Note: the PDK is modified. The flow below ran on ASAP7 with modified .lib files, in which the cells' delays, pin capacitances and power were randomly rescaled. The results are therefore not those of the original ASAP7. The other PDK files (.lef, .gds, wire RC) are unchanged.

===== src/rtl/alu_op_sequencer.sv =====
// alu_op_sequencer: drives an external ALU from a valid/ready request stream, adds shift-add multiply (opcode 0xA)
module alu_op_sequencer #(
  parameter int BUS_WIDTH = 8
) (
  input  logic                 clk,
  input  logic                 reset,
  input  logic                 req_valid,
  output logic                 req_ready,
  input  logic [3:0]           req_cmd,
  input  logic [BUS_WIDTH-1:0] req_a,
  input  logic [BUS_WIDTH-1:0] req_b,
  output logic [BUS_WIDTH-1:0] alu_a,
  output logic [BUS_WIDTH-1:0] alu_b,
  output logic [3:0]           alu_command,
  input  logic [BUS_WIDTH-1:0] alu_out,
  input  logic                 alu_overflow,
  output logic                 rsp_valid,
  input  logic                 rsp_ready,
  output logic [BUS_WIDTH-1:0] rsp_data,
  output logic                 rsp_flag,
  output logic                 rsp_err
);
  localparam int CW = (BUS_WIDTH > 1) ? $clog2(BUS_WIDTH) : 1;
  typedef enum logic [1:0] {IDLE, ISSUE, MUL, RESP} state_t;
  state_t                 r_state, w_next;
  logic [3:0]             r_cmd;
  logic [BUS_WIDTH-1:0]   r_a, r_b, r_acc, r_rsp_data;
  logic                   r_lost, r_sticky, r_rsp_flag, r_rsp_err;
  logic [CW-1:0]          r_cnt;
  logic                   w_fire, w_alu_op, w_mul_op, w_mul_last, w_sticky_nxt;
  assign w_fire       = req_valid & req_ready;
  assign w_alu_op     = req_cmd <= 4'd9;
  assign w_mul_op     = req_cmd == 4'hA;
  assign w_mul_last   = r_cnt == CW'(BUS_WIDTH - 1);
  // a partial product that overflows the adder or includes already-shifted-out multiplicand bits
  assign w_sticky_nxt = r_sticky | (r_b[0] & (alu_overflow | r_lost));
  assign rsp_data     = r_rsp_data;
  assign rsp_flag     = r_rsp_flag;
  assign rsp_err      = r_rsp_err;
  always_ff @(posedge clk)
    r_state <= reset ? IDLE : w_next;
  always_comb
    w_next = (r_state == IDLE)  ? (!w_fire ? IDLE : w_alu_op ? ISSUE : w_mul_op ? MUL : RESP) :
             (r_state == ISSUE) ? RESP :
             (r_state == MUL)   ? (w_mul_last ? RESP : MUL) :
                                  (rsp_ready ? IDLE : RESP);
  always_comb begin
    req_ready   = r_state == IDLE;
    rsp_valid   = r_state == RESP;
    alu_command = (r_state == ISSUE) ? r_cmd : (r_state == MUL) ? 4'h0 : 4'hF;
    alu_a       = (r_state == ISSUE) ? r_a : (r_state == MUL) ? r_acc : '0;
    alu_b       = (r_state == ISSUE) ? r_b : (r_state == MUL && r_b[0]) ? r_a : '0;
  end
  always_ff @(posedge clk) begin
    if (reset) begin
      r_cmd      <= '0;
      r_a        <= '0;
      r_b        <= '0;
      r_acc      <= '0;
      r_lost     <= 1'b0;
      r_sticky   <= 1'b0;
      r_cnt      <= '0;
      r_rsp_data <= '0;
      r_rsp_flag <= 1'b0;
      r_rsp_err  <= 1'b0;
    end else if (w_fire) begin
      r_cmd    <= req_cmd;
      r_a      <= req_a;
      r_b      <= req_b;
      r_acc    <= '0;
      r_lost   <= 1'b0;
      r_sticky <= 1'b0;
      r_cnt    <= '0;
      if (!w_alu_op && !w_mul_op) begin
        r_rsp_data <= '0;
        r_rsp_flag <= 1'b0;
        r_rsp_err  <= 1'b1;
      end
    end else if (r_state == ISSUE) begin
      r_rsp_data <= (r_cmd <= 4'd6) ? alu_out : '0;
      r_rsp_flag <= (r_cmd == 4'd0 || r_cmd >= 4'd7) ? alu_overflow : 1'b0;
      r_rsp_err  <= 1'b0;
    end else if (r_state == MUL) begin
      r_acc    <= alu_out;
      r_sticky <= w_sticky_nxt;
      r_lost   <= r_lost | r_a[BUS_WIDTH-1];
      r_a      <= r_a << 1;
      r_b      <= r_b >> 1;
      r_cnt    <= r_cnt + 1'b1;
      if (w_mul_last) begin
        r_rsp_data <= alu_out;
        r_rsp_flag <= w_sticky_nxt;
        r_rsp_err  <= 1'b0;
      end
    end
  end
endmodule


===== config.mk =====
export PLATFORM = asap7
export DESIGN_NAME = alu_op_sequencer
export DESIGN_NICKNAME = d
export VERILOG_FILES = /design/src/rtl/alu_op_sequencer.sv
export SDC_FILE = /design/constraint.sdc
export NUM_CORES = 1
export LEC_CHECK = 0
export BC_NLDM_LIB_FILES = /design/modified/asap7sc7p5t_AO_RVT_FF_nldm_211120.lib /design/modified/asap7sc7p5t_INVBUF_RVT_FF_nldm_220122.lib /design/modified/asap7sc7p5t_OA_RVT_FF_nldm_211120.lib /design/modified/asap7sc7p5t_SIMPLE_RVT_FF_nldm_211120.lib /design/modified/asap7sc7p5t_SEQ_RVT_FF_nldm_220123.lib
export BUFFER_PORTS_ARGS = -buffer_cell BUFx4_ASAP7_75t_R
export CAP_MARGIN = 0
export CORE_MARGIN = 3
export CORE_UTILIZATION = 30
export CORNER = BC
export CTS_CLUSTER_DIAMETER = 25
export DETAILED_ROUTE_END_ITERATION = 6
export PLACE_DENSITY = 0.62
export SKIP_CTS_REPAIR_TIMING = 1
export SLEW_MARGIN = 20
export SYNTH_ARGS = -nofsm -noshare
export SYNTH_HDL_FRONTEND = slang
export SYNTH_SLANG_ARGS = --single-unit

===== constraint.sdc =====
# times in ps, capacitances in fF
create_clock -name clk -period 240 [get_ports clk]
set_input_delay 12 -clock clk [delete_from_list [all_inputs] [get_ports clk]]
set_output_delay 12 -clock clk [all_outputs]
set_load 5 [all_outputs]

===== asap7_excerpts/config.mk =====
# Excerpt of asap7/config.mk
# A value set with ?= is a default, which the design's own settings replace.
export DONT_USE_CELLS          = *x1p*_ASAP7* *xp*_ASAP7*
export DONT_USE_CELLS          += SDF* ICG*
export IO_PLACER_H             ?= M4
export IO_PLACER_V             ?= M5
export PLACE_DENSITY ?= 0.60
export MIN_ROUTING_LAYER       ?= M2
export MIN_CLK_ROUTING_LAYER   ?= M4
export MAX_ROUTING_LAYER       ?= M7

===== asap7_excerpts/tech.lef =====
# Excerpt of asap7/lef/asap7_tech_1x_201209.lef
LAYER M1
  TYPE ROUTING ;
  DIRECTION VERTICAL ;
  PITCH 0.036 ;
  WIDTH 0.018 ;
END M1
LAYER M2
  TYPE ROUTING ;
  DIRECTION HORIZONTAL ;
  WIDTH 0.018 ;
  PITCH 0.045 0.036 ;
END M2
LAYER M3
  TYPE ROUTING ;
  DIRECTION VERTICAL ;
  PITCH 0.036 ;
  WIDTH 0.018 ;
END M3
LAYER M4
  TYPE ROUTING ;
  DIRECTION HORIZONTAL ;
  PITCH 0.048 ;
  WIDTH 0.024 ;
END M4
LAYER M5
  TYPE ROUTING ;
  DIRECTION VERTICAL ;
  PITCH 0.048 ;
  WIDTH 0.024 ;
END M5
LAYER M6
  TYPE ROUTING ;
  DIRECTION HORIZONTAL ;
  PITCH 0.064 ;
  WIDTH 0.032 ;
END M6
LAYER M7
  TYPE ROUTING ;
  DIRECTION VERTICAL ;
  PITCH 0.064 ;
  WIDTH 0.032 ;
  TYPE ROUTING ;
  DIRECTION VERTICAL ;
END M7
# Excerpt of asap7/lef/asap7sc7p5t_28_R_1x_220121a.lef
SITE asap7sc7p5t
  CLASS CORE ;
  SIZE 0.054 BY 0.270 ;
END asap7sc7p5t

===== asap7_excerpts/setRC.tcl =====
# Excerpt of asap7/setRC.tcl
# kohm/um and fF/um, for estimates until the routed wires are extracted.
set_layer_rc -layer M2 -resistance 4.62311E-02 -capacitance 1.84542E-01
set_layer_rc -layer M3 -resistance 3.63251E-02 -capacitance 1.53955E-01
set_layer_rc -layer M4 -resistance 2.03083E-02 -capacitance 1.89434E-01
set_layer_rc -layer M5 -resistance 1.93005E-02 -capacitance 1.71593E-01
set_layer_rc -layer M6 -resistance 1.18619E-02 -capacitance 1.76146E-01
set_layer_rc -layer M7 -resistance 1.25311E-02 -capacitance 1.47030E-01
set_wire_rc -signal -resistance 3.23151E-02 -capacitance 1.73323E-01
set_wire_rc -clock -resistance 5.13971E-02 -capacitance 1.44549E-01

===== asap7_excerpts/modified/cells.lib =====
/* Modified .lib (not the original ASAP7 values) */
/* Excerpt of the modified library that the flow read. Cells: for some kinds of gate, the type with
   the most instances after synthesis. It also covers part of the worst setup path after synthesis.
   Some of that path's arcs have their delay table, with only the index points near the path's slews
   and loads. The other tables are samples, cut to their first index points. Units and nominal
   conditions, the same in each file, are given once. Everything else is left out. */
/* /design/modified/asap7sc7p5t_AO_RVT_FF_nldm_211120.lib (modified) */
library (asap7sc7p5t_AO_RVT_FF_nldm_211120) {
  delay_model : table_lookup;
  capacitive_load_unit (1,ff);
  leakage_power_unit : "1pW";
  time_unit : "1ps";
  voltage_unit : "1V";
  nom_voltage : 0.77;
  lu_table_template (delay_template_7x7_x1) {
    variable_1 : input_net_transition;
    variable_2 : total_output_net_capacitance;
  }
  power_lut_template (power_template_7x7_x1) {
    variable_1 : input_transition_time;
    variable_2 : total_output_net_capacitance;
  }
  cell (AO21x2_ASAP7_75t_R) {
    area : 0.10206;
    pin (Y) {
      direction : output;
      function : "(A1 * A2) + (B)";
      timing () {
        related_pin : "A2";
        timing_sense : positive_unate;
        timing_type : combinational;
        cell_rise (delay_template_7x7_x1) {
          index_1 ("5, 10");
          index_2 ("1.44, 2.88");
          values ( \
            "15.2209, 17.7799", \
            "16.7415, 19.2601" \
          );
        }
      }
    }
    pin (A1) {
      direction : input;
      capacitance : 0.78074;
    }
    pin (A2) {
      direction : input;
      capacitance : 0.800803;
    }
    pin (B) {
      direction : input;
      capacitance : 0.801122;
    }
  }
  cell (AO32x1_ASAP7_75t_R) {
    area : 0.11664;
    leakage_power () {
      value : 103.743;
    }
    pin (Y) {
      direction : output;
      function : "(A1 * A2 * A3) + (B1 * B2)";
      internal_power () {
        related_pin : "B2";
        when : "(!A1 * !A2 * !A3 * B1)";
        rise_power (power_template_7x7_x1) {
          index_1 ("5, 10");
          index_2 ("0.72, 1.44");
          values ( \
            "0.11321, 0.117329", \
            "0.109989, 0.113819" \
          );
        }
      }
    }
    pin (A1) {
      direction : input;
      capacitance : 0.700476;
    }
    pin (A2) {
      direction : input;
      capacitance : 0.591869;
    }
    pin (A3) {
      direction : input;
      capacitance : 0.651984;
    }
    pin (B1) {
      direction : input;
      capacitance : 0.612245;
    }
    pin (B2) {
      direction : input;
      capacitance : 0.558292;
    }
  }
}
/* /design/modified/asap7sc7p5t_INVBUF_RVT_FF_nldm_220122.lib (modified) */
library (asap7sc7p5t_INVBUF_RVT_FF_nldm_211120) {
  lu_table_template (delay_template_7x7_x1) {
    variable_1 : input_net_transition;
    variable_2 : total_output_net_capacitance;
  }
  cell (BUFx2_ASAP7_75t_R) {
    area : 0.0729;
    leakage_power () {
      value : 106.114;
    }
    pin (Y) {
      direction : output;
      function : "A";
      timing () {
        related_pin : "A";
        timing_sense : positive_unate;
        timing_type : combinational;
        cell_rise (delay_template_7x7_x1) {
          index_1 ("5, 10, 20");
          index_2 ("5.76, 11.52, 23.04");
          values ( \
            "15.0126, 21.0654, 32.9642", \
            "16.2127, 22.2644, 34.1599", \
            "18.3249, 24.3757, 36.2797" \
          );
        }
      }
    }
    pin (A) {
      direction : input;
      capacitance : 0.68091;
    }
  }
  cell (INVx1_ASAP7_75t_R) {
    area : 0.04374;
    leakage_power () {
      value : 60.6661;
    }
    pin (Y) {
      direction : output;
      function : "!A";
    }
    pin (A) {
      direction : input;
      capacitance : 0.806785;
    }
  }
  cell (INVx2_ASAP7_75t_R) {
    area : 0.05832;
    pin (Y) {
      direction : output;
      function : "!A";
      timing () {
        related_pin : "A";
        timing_sense : negative_unate;
        timing_type : combinational;
        cell_fall (delay_template_7x7_x1) {
          index_1 ("10, 20, 40");
          index_2 ("1.44, 2.88, 5.76, 11.52");
          values ( \
            "7.71268, 10.6264, 15.3961, 24.694", \
            "9.69842, 13.587, 19.5284, 28.9942", \
            "12.1712, 17.4264, 25.3594, 37.2386" \
          );
        }
      }
    }
    pin (A) {
      direction : input;
      capacitance : 1.55813;
    }
  }
}
/* /design/modified/asap7sc7p5t_OA_RVT_FF_nldm_211120.lib (modified) */
library (asap7sc7p5t_OA_RVT_FF_nldm_211120) {
  lu_table_template (delay_template_7x7_x1) {
    variable_1 : input_net_transition;
    variable_2 : total_output_net_capacitance;
  }
  power_lut_template (power_template_7x7_x1) {
    variable_1 : input_transition_time;
    variable_2 : total_output_net_capacitance;
  }
  cell (OA21x2_ASAP7_75t_R) {
    area : 0.10206;
    leakage_power () {
      value : 204.82;
    }
    pin (Y) {
      direction : output;
      function : "(A1 * B) + (A2 * B)";
      timing () {
        related_pin : "A1";
        timing_sense : positive_unate;
        timing_type : combinational;
        cell_rise (delay_template_7x7_x1) {
          index_1 ("5, 10, 20");
          index_2 ("1.44, 2.88");
          values ( \
            "21.3031, 24.75", \
            "23.2937, 26.7413", \
            "27.1102, 30.5223" \
          );
        }
      }
      internal_power () {
        related_pin : "B";
        when : "(!A1 * A2)";
        rise_power (power_template_7x7_x1) {
          index_1 ("5, 10, 20");
          index_2 ("1.44, 2.88, 5.76");
          values ( \
            "0.351549, 0.367818, 0.385947", \
            "0.341996, 0.357186, 0.376278", \
            "0.334296, 0.345165, 0.351861" \
          );
        }
      }
    }
    pin (A1) {
      direction : input;
      capacitance : 0.680193;
    }
    pin (A2) {
      direction : input;
      capacitance : 0.713339;
    }
    pin (B) {
      direction : input;
      capacitance : 0.699953;
    }
  }
}
/* /design/modified/asap7sc7p5t_SIMPLE_RVT_FF_nldm_211120.lib (modified) */
library (asap7sc7p5t_SIMPLE_RVT_FF_nldm_250407) {
  lu_table_template (delay_template_7x7) {
    variable_1 : input_net_transition;
    variable_2 : total_output_net_capacitance;
  }
  cell (AND2x2_ASAP7_75t_R) {
    area : 0.08748;
    cell_leakage_power : 83.1644;
    leakage_power () {
      value : 83.1644;
    }
    pin (Y) {
      direction : output;
      function : "(A * B)";
      timing () {
        related_pin : "B";
        timing_sense : positive_unate;
        timing_type : combinational;
        cell_rise (delay_template_7x7) {
          index_1 ("10, 20");
          index_2 ("1.44, 2.88");
          values ( \
            "18.7287, 21.6542", \
            "21.8486, 24.7726" \
          );
        }
      }
    }
    pin (A) {
      direction : input;
      capacitance : 0.593803;
    }
    pin (B) {
      direction : input;
      capacitance : 0.605862;
    }
  }
  cell (NAND2x1_ASAP7_75t_R) {
    area : 0.08748;
    cell_leakage_power : 73.0228;
    leakage_power () {
      value : 73.0228;
    }
    pin (Y) {
      direction : output;
      function : "(!A) + (!B)";
      timing () {
        related_pin : "A";
        timing_sense : negative_unate;
        timing_type : combinational;
        cell_rise (delay_template_7x7) {
          index_1 ("20, 40");
          index_2 ("2.88, 5.76, 11.52");
          values ( \
            "20.6404, 29.0971, 45.8675", \
            "27.3677, 36.839, 53.6096" \
          );
        }
      }
    }
    pin (A) {
      direction : input;
      capacitance : 1.42425;
    }
    pin (B) {
      direction : input;
      capacitance : 1.42633;
    }
  }
  cell (NOR2x1_ASAP7_75t_R) {
    area : 0.08748;
    cell_leakage_power : 43.1205;
    leakage_power () {
      value : 43.1205;
    }
    pin (Y) {
      direction : output;
      function : "(!A * !B)";
      timing () {
        related_pin : "A";
        timing_sense : negative_unate;
        timing_type : combinational;
        cell_rise (delay_template_7x7) {
          index_1 ("5, 10");
          index_2 ("0.72, 1.44");
          values ( \
            "6.79579, 8.68784", \
            "8.01646, 9.9689" \
          );
        }
      }
    }
    pin (A) {
      direction : input;
      capacitance : 1.28554;
    }
    pin (B) {
      direction : input;
      capacitance : 1.30294;
    }
  }
  cell (OR3x1_ASAP7_75t_R) {
    area : 0.08748;
    cell_leakage_power : 129.596;
    leakage_power () {
      value : 129.596;
    }
    pin (Y) {
      direction : output;
      function : "(A) + (B) + (C)";
      timing () {
        related_pin : "A";
        timing_sense : positive_unate;
        timing_type : combinational;
        cell_rise (delay_template_7x7) {
          index_1 ("5, 10");
          index_2 ("0.72, 1.44, 2.88");
          values ( \
            "9.3864, 11.3421, 15.0079", \
            "10.7087, 12.6669, 16.3396" \
          );
        }
      }
    }
    pin (A) {
      direction : input;
      capacitance : 0.719065;
    }
    pin (B) {
      direction : input;
      capacitance : 0.674506;
    }
    pin (C) {
      direction : input;
      capacitance : 0.710895;
    }
  }
  cell (XNOR2x2_ASAP7_75t_R) {
    area : 0.16038;
    cell_leakage_power : 135.841;
    leakage_power () {
      value : 135.841;
    }
    pin (Y) {
      direction : output;
      function : "(A * B) + (!A * !B)";
      timing () {
        related_pin : "A";
        timing_sense : non_unate;
        timing_type : combinational;
        cell_rise (delay_template_7x7) {
          index_1 ("5, 10");
          index_2 ("1.44, 2.88, 5.76");
          values ( \
            "23.4309, 25.9931, 30.5931", \
            "24.7365, 27.3048, 31.9001" \
          );
        }
      }
    }
    pin (A) {
      direction : input;
      capacitance : 1.41773;
    }
    pin (B) {
      direction : input;
      capacitance : 1.32879;
    }
  }
}
/* /design/modified/asap7sc7p5t_SEQ_RVT_FF_nldm_220123.lib (modified) */
library (asap7sc7p5t_SEQ_RVT_FF_nldm_220123) {
  lu_table_template (delay_template_7x7) {
    variable_1 : input_net_transition;
    variable_2 : total_output_net_capacitance;
  }
  power_lut_template (passive_power_template_7x1) {
    variable_1 : input_transition_time;
  }
  cell (DFFHQNx1_ASAP7_75t_R) {
    area : 0.2916;
    leakage_power () {
      value : 164.261;
    }
    pin (QN) {
      direction : output;
      function : "IQN";
      timing () {
        related_pin : "CLK";
        timing_sense : non_unate;
        timing_type : rising_edge;
        cell_rise (delay_template_7x7) {
          index_1 ("5, 10");
          index_2 ("2.88, 5.76");
          values ( \
            "58.6954, 71.2763", \
            "60.8196, 73.4288" \
          );
        }
      }
    }
    pin (CLK) {
      direction : input;
      capacitance : 0.699493;
      internal_power () {
        when : "(!D * !QN)";
        fall_power (passive_power_template_7x1) {
          index_1 ("5, 10, 20");
          values ( \
            "0.839429, 0.832653, 0.826622" \
          );
        }
      }
    }
    pin (D) {
      direction : input;
      capacitance : 0.832609;
    }
    ff (IQN,IQNN) {
      clocked_on : "CLK";
      next_state : "!D";
    }
  }
}

# results with the modified .lib
# Use of the excerpt's cells after synthesis
[synth_cell_usage]
columns = ["lib_cell", "count", "area_um2"]
rows = [
  ["DFFHQNx1", 45, 13.122],
  ["INVx1", 32, 1.400],
  ["AO32x1", 21, 2.449],
  ["OA21x2", 20, 2.041],
  ["NOR2x1", 18, 1.575],
  ["NAND2x1", 17, 1.487],
  ["BUFx2", 13, 0.948],
  ["OR3x1", 7, 0.612],
  ["AND2x2", 6, 0.525],
  ["AO21x2", 2, 0.204],
  ["XNOR2x2", 1, 0.160],
  ["INVx2", 1, 0.058],
  ["types not in the excerpt (16)", 62, 7.305],
  ["all cells", 245, 31.886],
]

# Worst setup path after synthesis, arc by arc
# OpenSTA, ideal clock, no wires.
[synth_launch]
path_type = "reg-to-reg"
launch_clk_at_ps = 0.0
[synth_path_arcs]
columns = ["lib_cell", "arc", "edge_in_out", "in_slew_ps", "fanout", "load_cap_fF", "arc_delay_ps"]
rows = [
  ["DFFHQNx1", "CLK -> QN", "rise -> rise", 0.0, 3, 3.06, 57.4],
  ["INVx2", "A -> Y", "rise -> fall", 37.1, 5, 3.96, 19.7],
  ["NAND2x1", "A -> Y", "fall -> rise", 24.4, 6, 5.01, 28.6],
  ["AND3x1", "B -> Y", "rise -> rise", 40.7, 1, 0.68, 26.0],
  ["BUFx2", "A -> Y", "rise -> rise", 11.2, 10, 6.52, 17.3],
  ["AND2x2", "B -> Y", "rise -> rise", 17.3, 1, 0.80, 19.7],
  ["AO21x2", "A2 -> Y", "rise -> rise", 7.9, 1, 0.83, 15.0],
]
[synth_capture]
arrival_time_ps = 183.7
required_time_ps = 219.1
slack_ps = 35.4

# results with the modified .lib
==> impl_metrics.env <==
export IMPL_slew_headroom_pct=81.3
export IMPL_clock_path_buffers=2
export IMPL_num_rows=37
export IMPL_synthCells=245
export IMPL_synth_ff_type="DFFHQNx1"
export IMPL_viasPerCell=6.43
export IMPL_drv_slew=0
export IMPL_cts_clk_slew_worst_paths_ps=29
export IMPL_routed_wl_um=897
export IMPL_grt_total_usage_pct=3.88
export IMPL_wl_per_cell_um=2.20
export IMPL_clk_latency_ps=35
export IMPL_synth_top_cell_by_area="DFFHQNx1"
export IMPL_grt_max_degree=21
export IMPL_hold_viol_final=0
export IMPL_synth_top_area_share_pct=41.2
export IMPL_critPathRequiredTime_ps=228
export IMPL_hold_path_class="input pin to flip-flop"
export IMPL_drtPass1Iterations=4
export IMPL_tightestPinTransition_ps=59.9
export IMPL_leakagePower_uw=0.0332
export IMPL_critical_path_cell_chain="BUFx3 -> NAND2x2 -> BUFx3 -> OA21x2 -> BUFx4"
export IMPL_ir_drop_uv=4990
export IMPL_final_fill_count=553
export IMPL_num_nets_final=366
export IMPL_ys_warn_count=1
export IMPL_num_vias=2615
export IMPL_yosys_top_cells_area="DFFHQNx1 41%, AO32x1 7.7%, OAI22x1 6.9%, OA21x2 6.4%, OA211x2 5.9%"
export IMPL_start_kind="flip-flop"
export IMPL_drive_above_1_share_pct=48.0
export IMPL_final_min_clock_period_ps=232
export IMPL_crit_path_end_kind="primary output"
export IMPL_min_delay_start="reset"
export IMPL_drcViolationCount=0
export IMPL_pre_cts_ws_ps=17.4
export IMPL_max_freq_mhz=4310
export IMPL_htree_levels=2
export IMPL_cts_root_buf="BUFx2"
export IMPL_initial_core_util_pct=31.1
export IMPL_ant_nets=0
export IMPL_synth_common_cells="45 x DFFHQNx1, 32 x INVx1, 21 x AO32x1, 20 x OA21x2, 18 x NOR2x1"
export IMPL_rr_startpoint="r_state[0]$_SDFF_PP0_"
export IMPL_crit_buf_inv=3
export IMPL_skew_ps=3.42
export IMPL_cts_buffers=5
export IMPL_yosysMostFrequentCell="DFFHQNx1"
export IMPL_path_delay_family="flip-flops"
export IMPL_multi_input_area_um2=15.6
export IMPL_min_delay_path_depth=4
export IMPL_grt_pass1_vias=2345
export IMPL_ys_ff_latch=45
export IMPL_antenna_cells=0
export IMPL_gr_total_overflow=0
export IMPL_drv_cap=0
export IMPL_min_to="r_lost$_SDFFE_PP0P_"
export IMPL_synth_area_per_cell_um2=0.130
export IMPL_drt_initial_drc_count=51
export IMPL_syn_area_um2=31.9
export IMPL_die_h_um=16.3
export IMPL_gp_congestion=0.538
export IMPL_finalSetupViolCount=0
export IMPL_ys_types=28
export IMPL_grt_pass1_wl_um=1290
export IMPL_die_area_um2=266
export IMPL_syn_nets=278
export IMPL_path_max_fanout=18
export IMPL_die_x_um=16.3
export IMPL_crit_path_frequent_cell="BUFx3"
export IMPL_arrival_ps=220
export IMPL_status="finished, final reports clean"
export IMPL_critPathMaxStageDelay_ps=70
export IMPL_io_buffers=64
export IMPL_fin_crit_sh_pct=96.6
export IMPL_tritoncts="done"
export IMPL_core_region_area_um2=102
export IMPL_r2r_cells=6
export IMPL_synthArstFlopShare_pct=0
export IMPL_cts_sinks=45
export IMPL_crit_slowest_cell="DFFHQNx1"
export IMPL_syn_to_final_growth_pct=33.2
export IMPL_r2r_end="rsp_data[0]$_SDFFE_PP0P_"
export IMPL_synth_seq_area_share_pct=41.2
export IMPL_worst_setup_path_type="flip-flop to primary output"
export IMPL_io_pins=65
export IMPL_regArea_um2=13.1
export IMPL_setup_slack_ps=8.12
export IMPL_p_per_area_mw_per_mm2=19400
export IMPL_utilization_pct=41.5
export IMPL_reg2reg_slack_ps=17
export IMPL_dpl_hpwl_um=702
export IMPL_rsz0062_at_grt="no"
worst max path at each step:
stage | startpoint | end | slack [ps] | cells past startpoint
6_report | r_state[0]$_SDFF_PP0_ | alu_command[3] | 8 | 5
5_1_grt | r_state[0]$_SDFF_PP0_ | alu_a[5] | 1 | 5
4_1_cts | r_state[0]$_SDFF_PP0_ | alu_command[3] | -3 | 5
3_5_place_dp | r_state[0]$_SDFF_PP0_ | rsp_data[6]$_SDFFE_PP0P_ | 17 | 6
3_3_place_gp | r_state[0]$_SDFF_PP0_ | rsp_data[6]$_SDFFE_PP0P_ | 20 | 6
2_1_floorplan | r_state[0]$_SDFF_PP0_ | rsp_flag$_SDFFE_PP0P_ | 35 | 6
layout make-up:
cell class              instances  area share [%]
multi-input cells             146            36.7
flip-flops and latches         45            30.9
repair buffers                100            22.3
well taps                      74            5.08
inverters                      35            3.81
clock buffers                   5           0.858
clock inverters                 2           0.377
metrics by stage:
stage	total power (µW)	cells	hold slack, ps	TNS (ps)	instance area, µm²
2_1_floorplan	615	245	11.8	0	31.9
3_3_place_gp	679	376	23.9	0	40.2
3_5_place_dp	680	376	23.5	0	40.2
4_1_cts	819	383	-18.7	-17.6	40.7
5_1_grt	849	407	0.368	0	42.5
6_report	826	407	0.615	0	42.5
sequential cells by signal, indices dropped and copies added, names as in the netlist:
register,cells
r_state,2
r_cnt,3
r_b,8
r_lost,1
rsp_err,1
rsp_data,8
r_cmd,4
r_a,8
r_sticky,1
r_acc,8
rsp_flag,1
cells in the final DEF (no fill, tap or decap), types with 6 or more instances in the layout:
cell type and instances:
NOR2x1 18, OA211x2 16, DFFHQNx1 45, OAI22x1 15
NAND2x1 17, BUFx3 13, OA21x2 20, OR3x1 6
BUFx2 26, AND2x2 6, BUFx4 64, INVx1 32
AO32x1 21
tightest hold or removal path, delay by kind of cell:
family | cells | cell delay (ps)
buf+inv | 3 | 30
simple gates | 1 | 11
routing by layer:
metal,vias to the layer above,routed length [µm],track usage [%]
M6,0,0,0
M4,36,118,2.90
M7,-,0,0
M5,0,69,1.87
M2,1389,341,8.18
M3,157,367,6.31
M1,1033,-,-
where the power goes:
| group | total, µW | switching [µW] | internal [µW] |
|---|---|---|---|
| clock network | 149 | 118 | 31.3 |
| logic | 281 | 146 | 136 |
| registers | 395 | 27.6 | 368 |
| total | 826 | 291 | 535 |
kinds of logic (layout without fill, tap and decap cells):
kind of cell | after synthesis | after routing | share of synthesized area, %
compound gates | 86 | 86 | 31.4
xor+xnor | 1 | 1 | 0.503
buf+inv | 54 | 142 | 10.1
flops | 45 | 45 | 41.2
simple gates | 59 | 59 | 16.9
No activity file was read; power rests on OpenSTA's default activity.
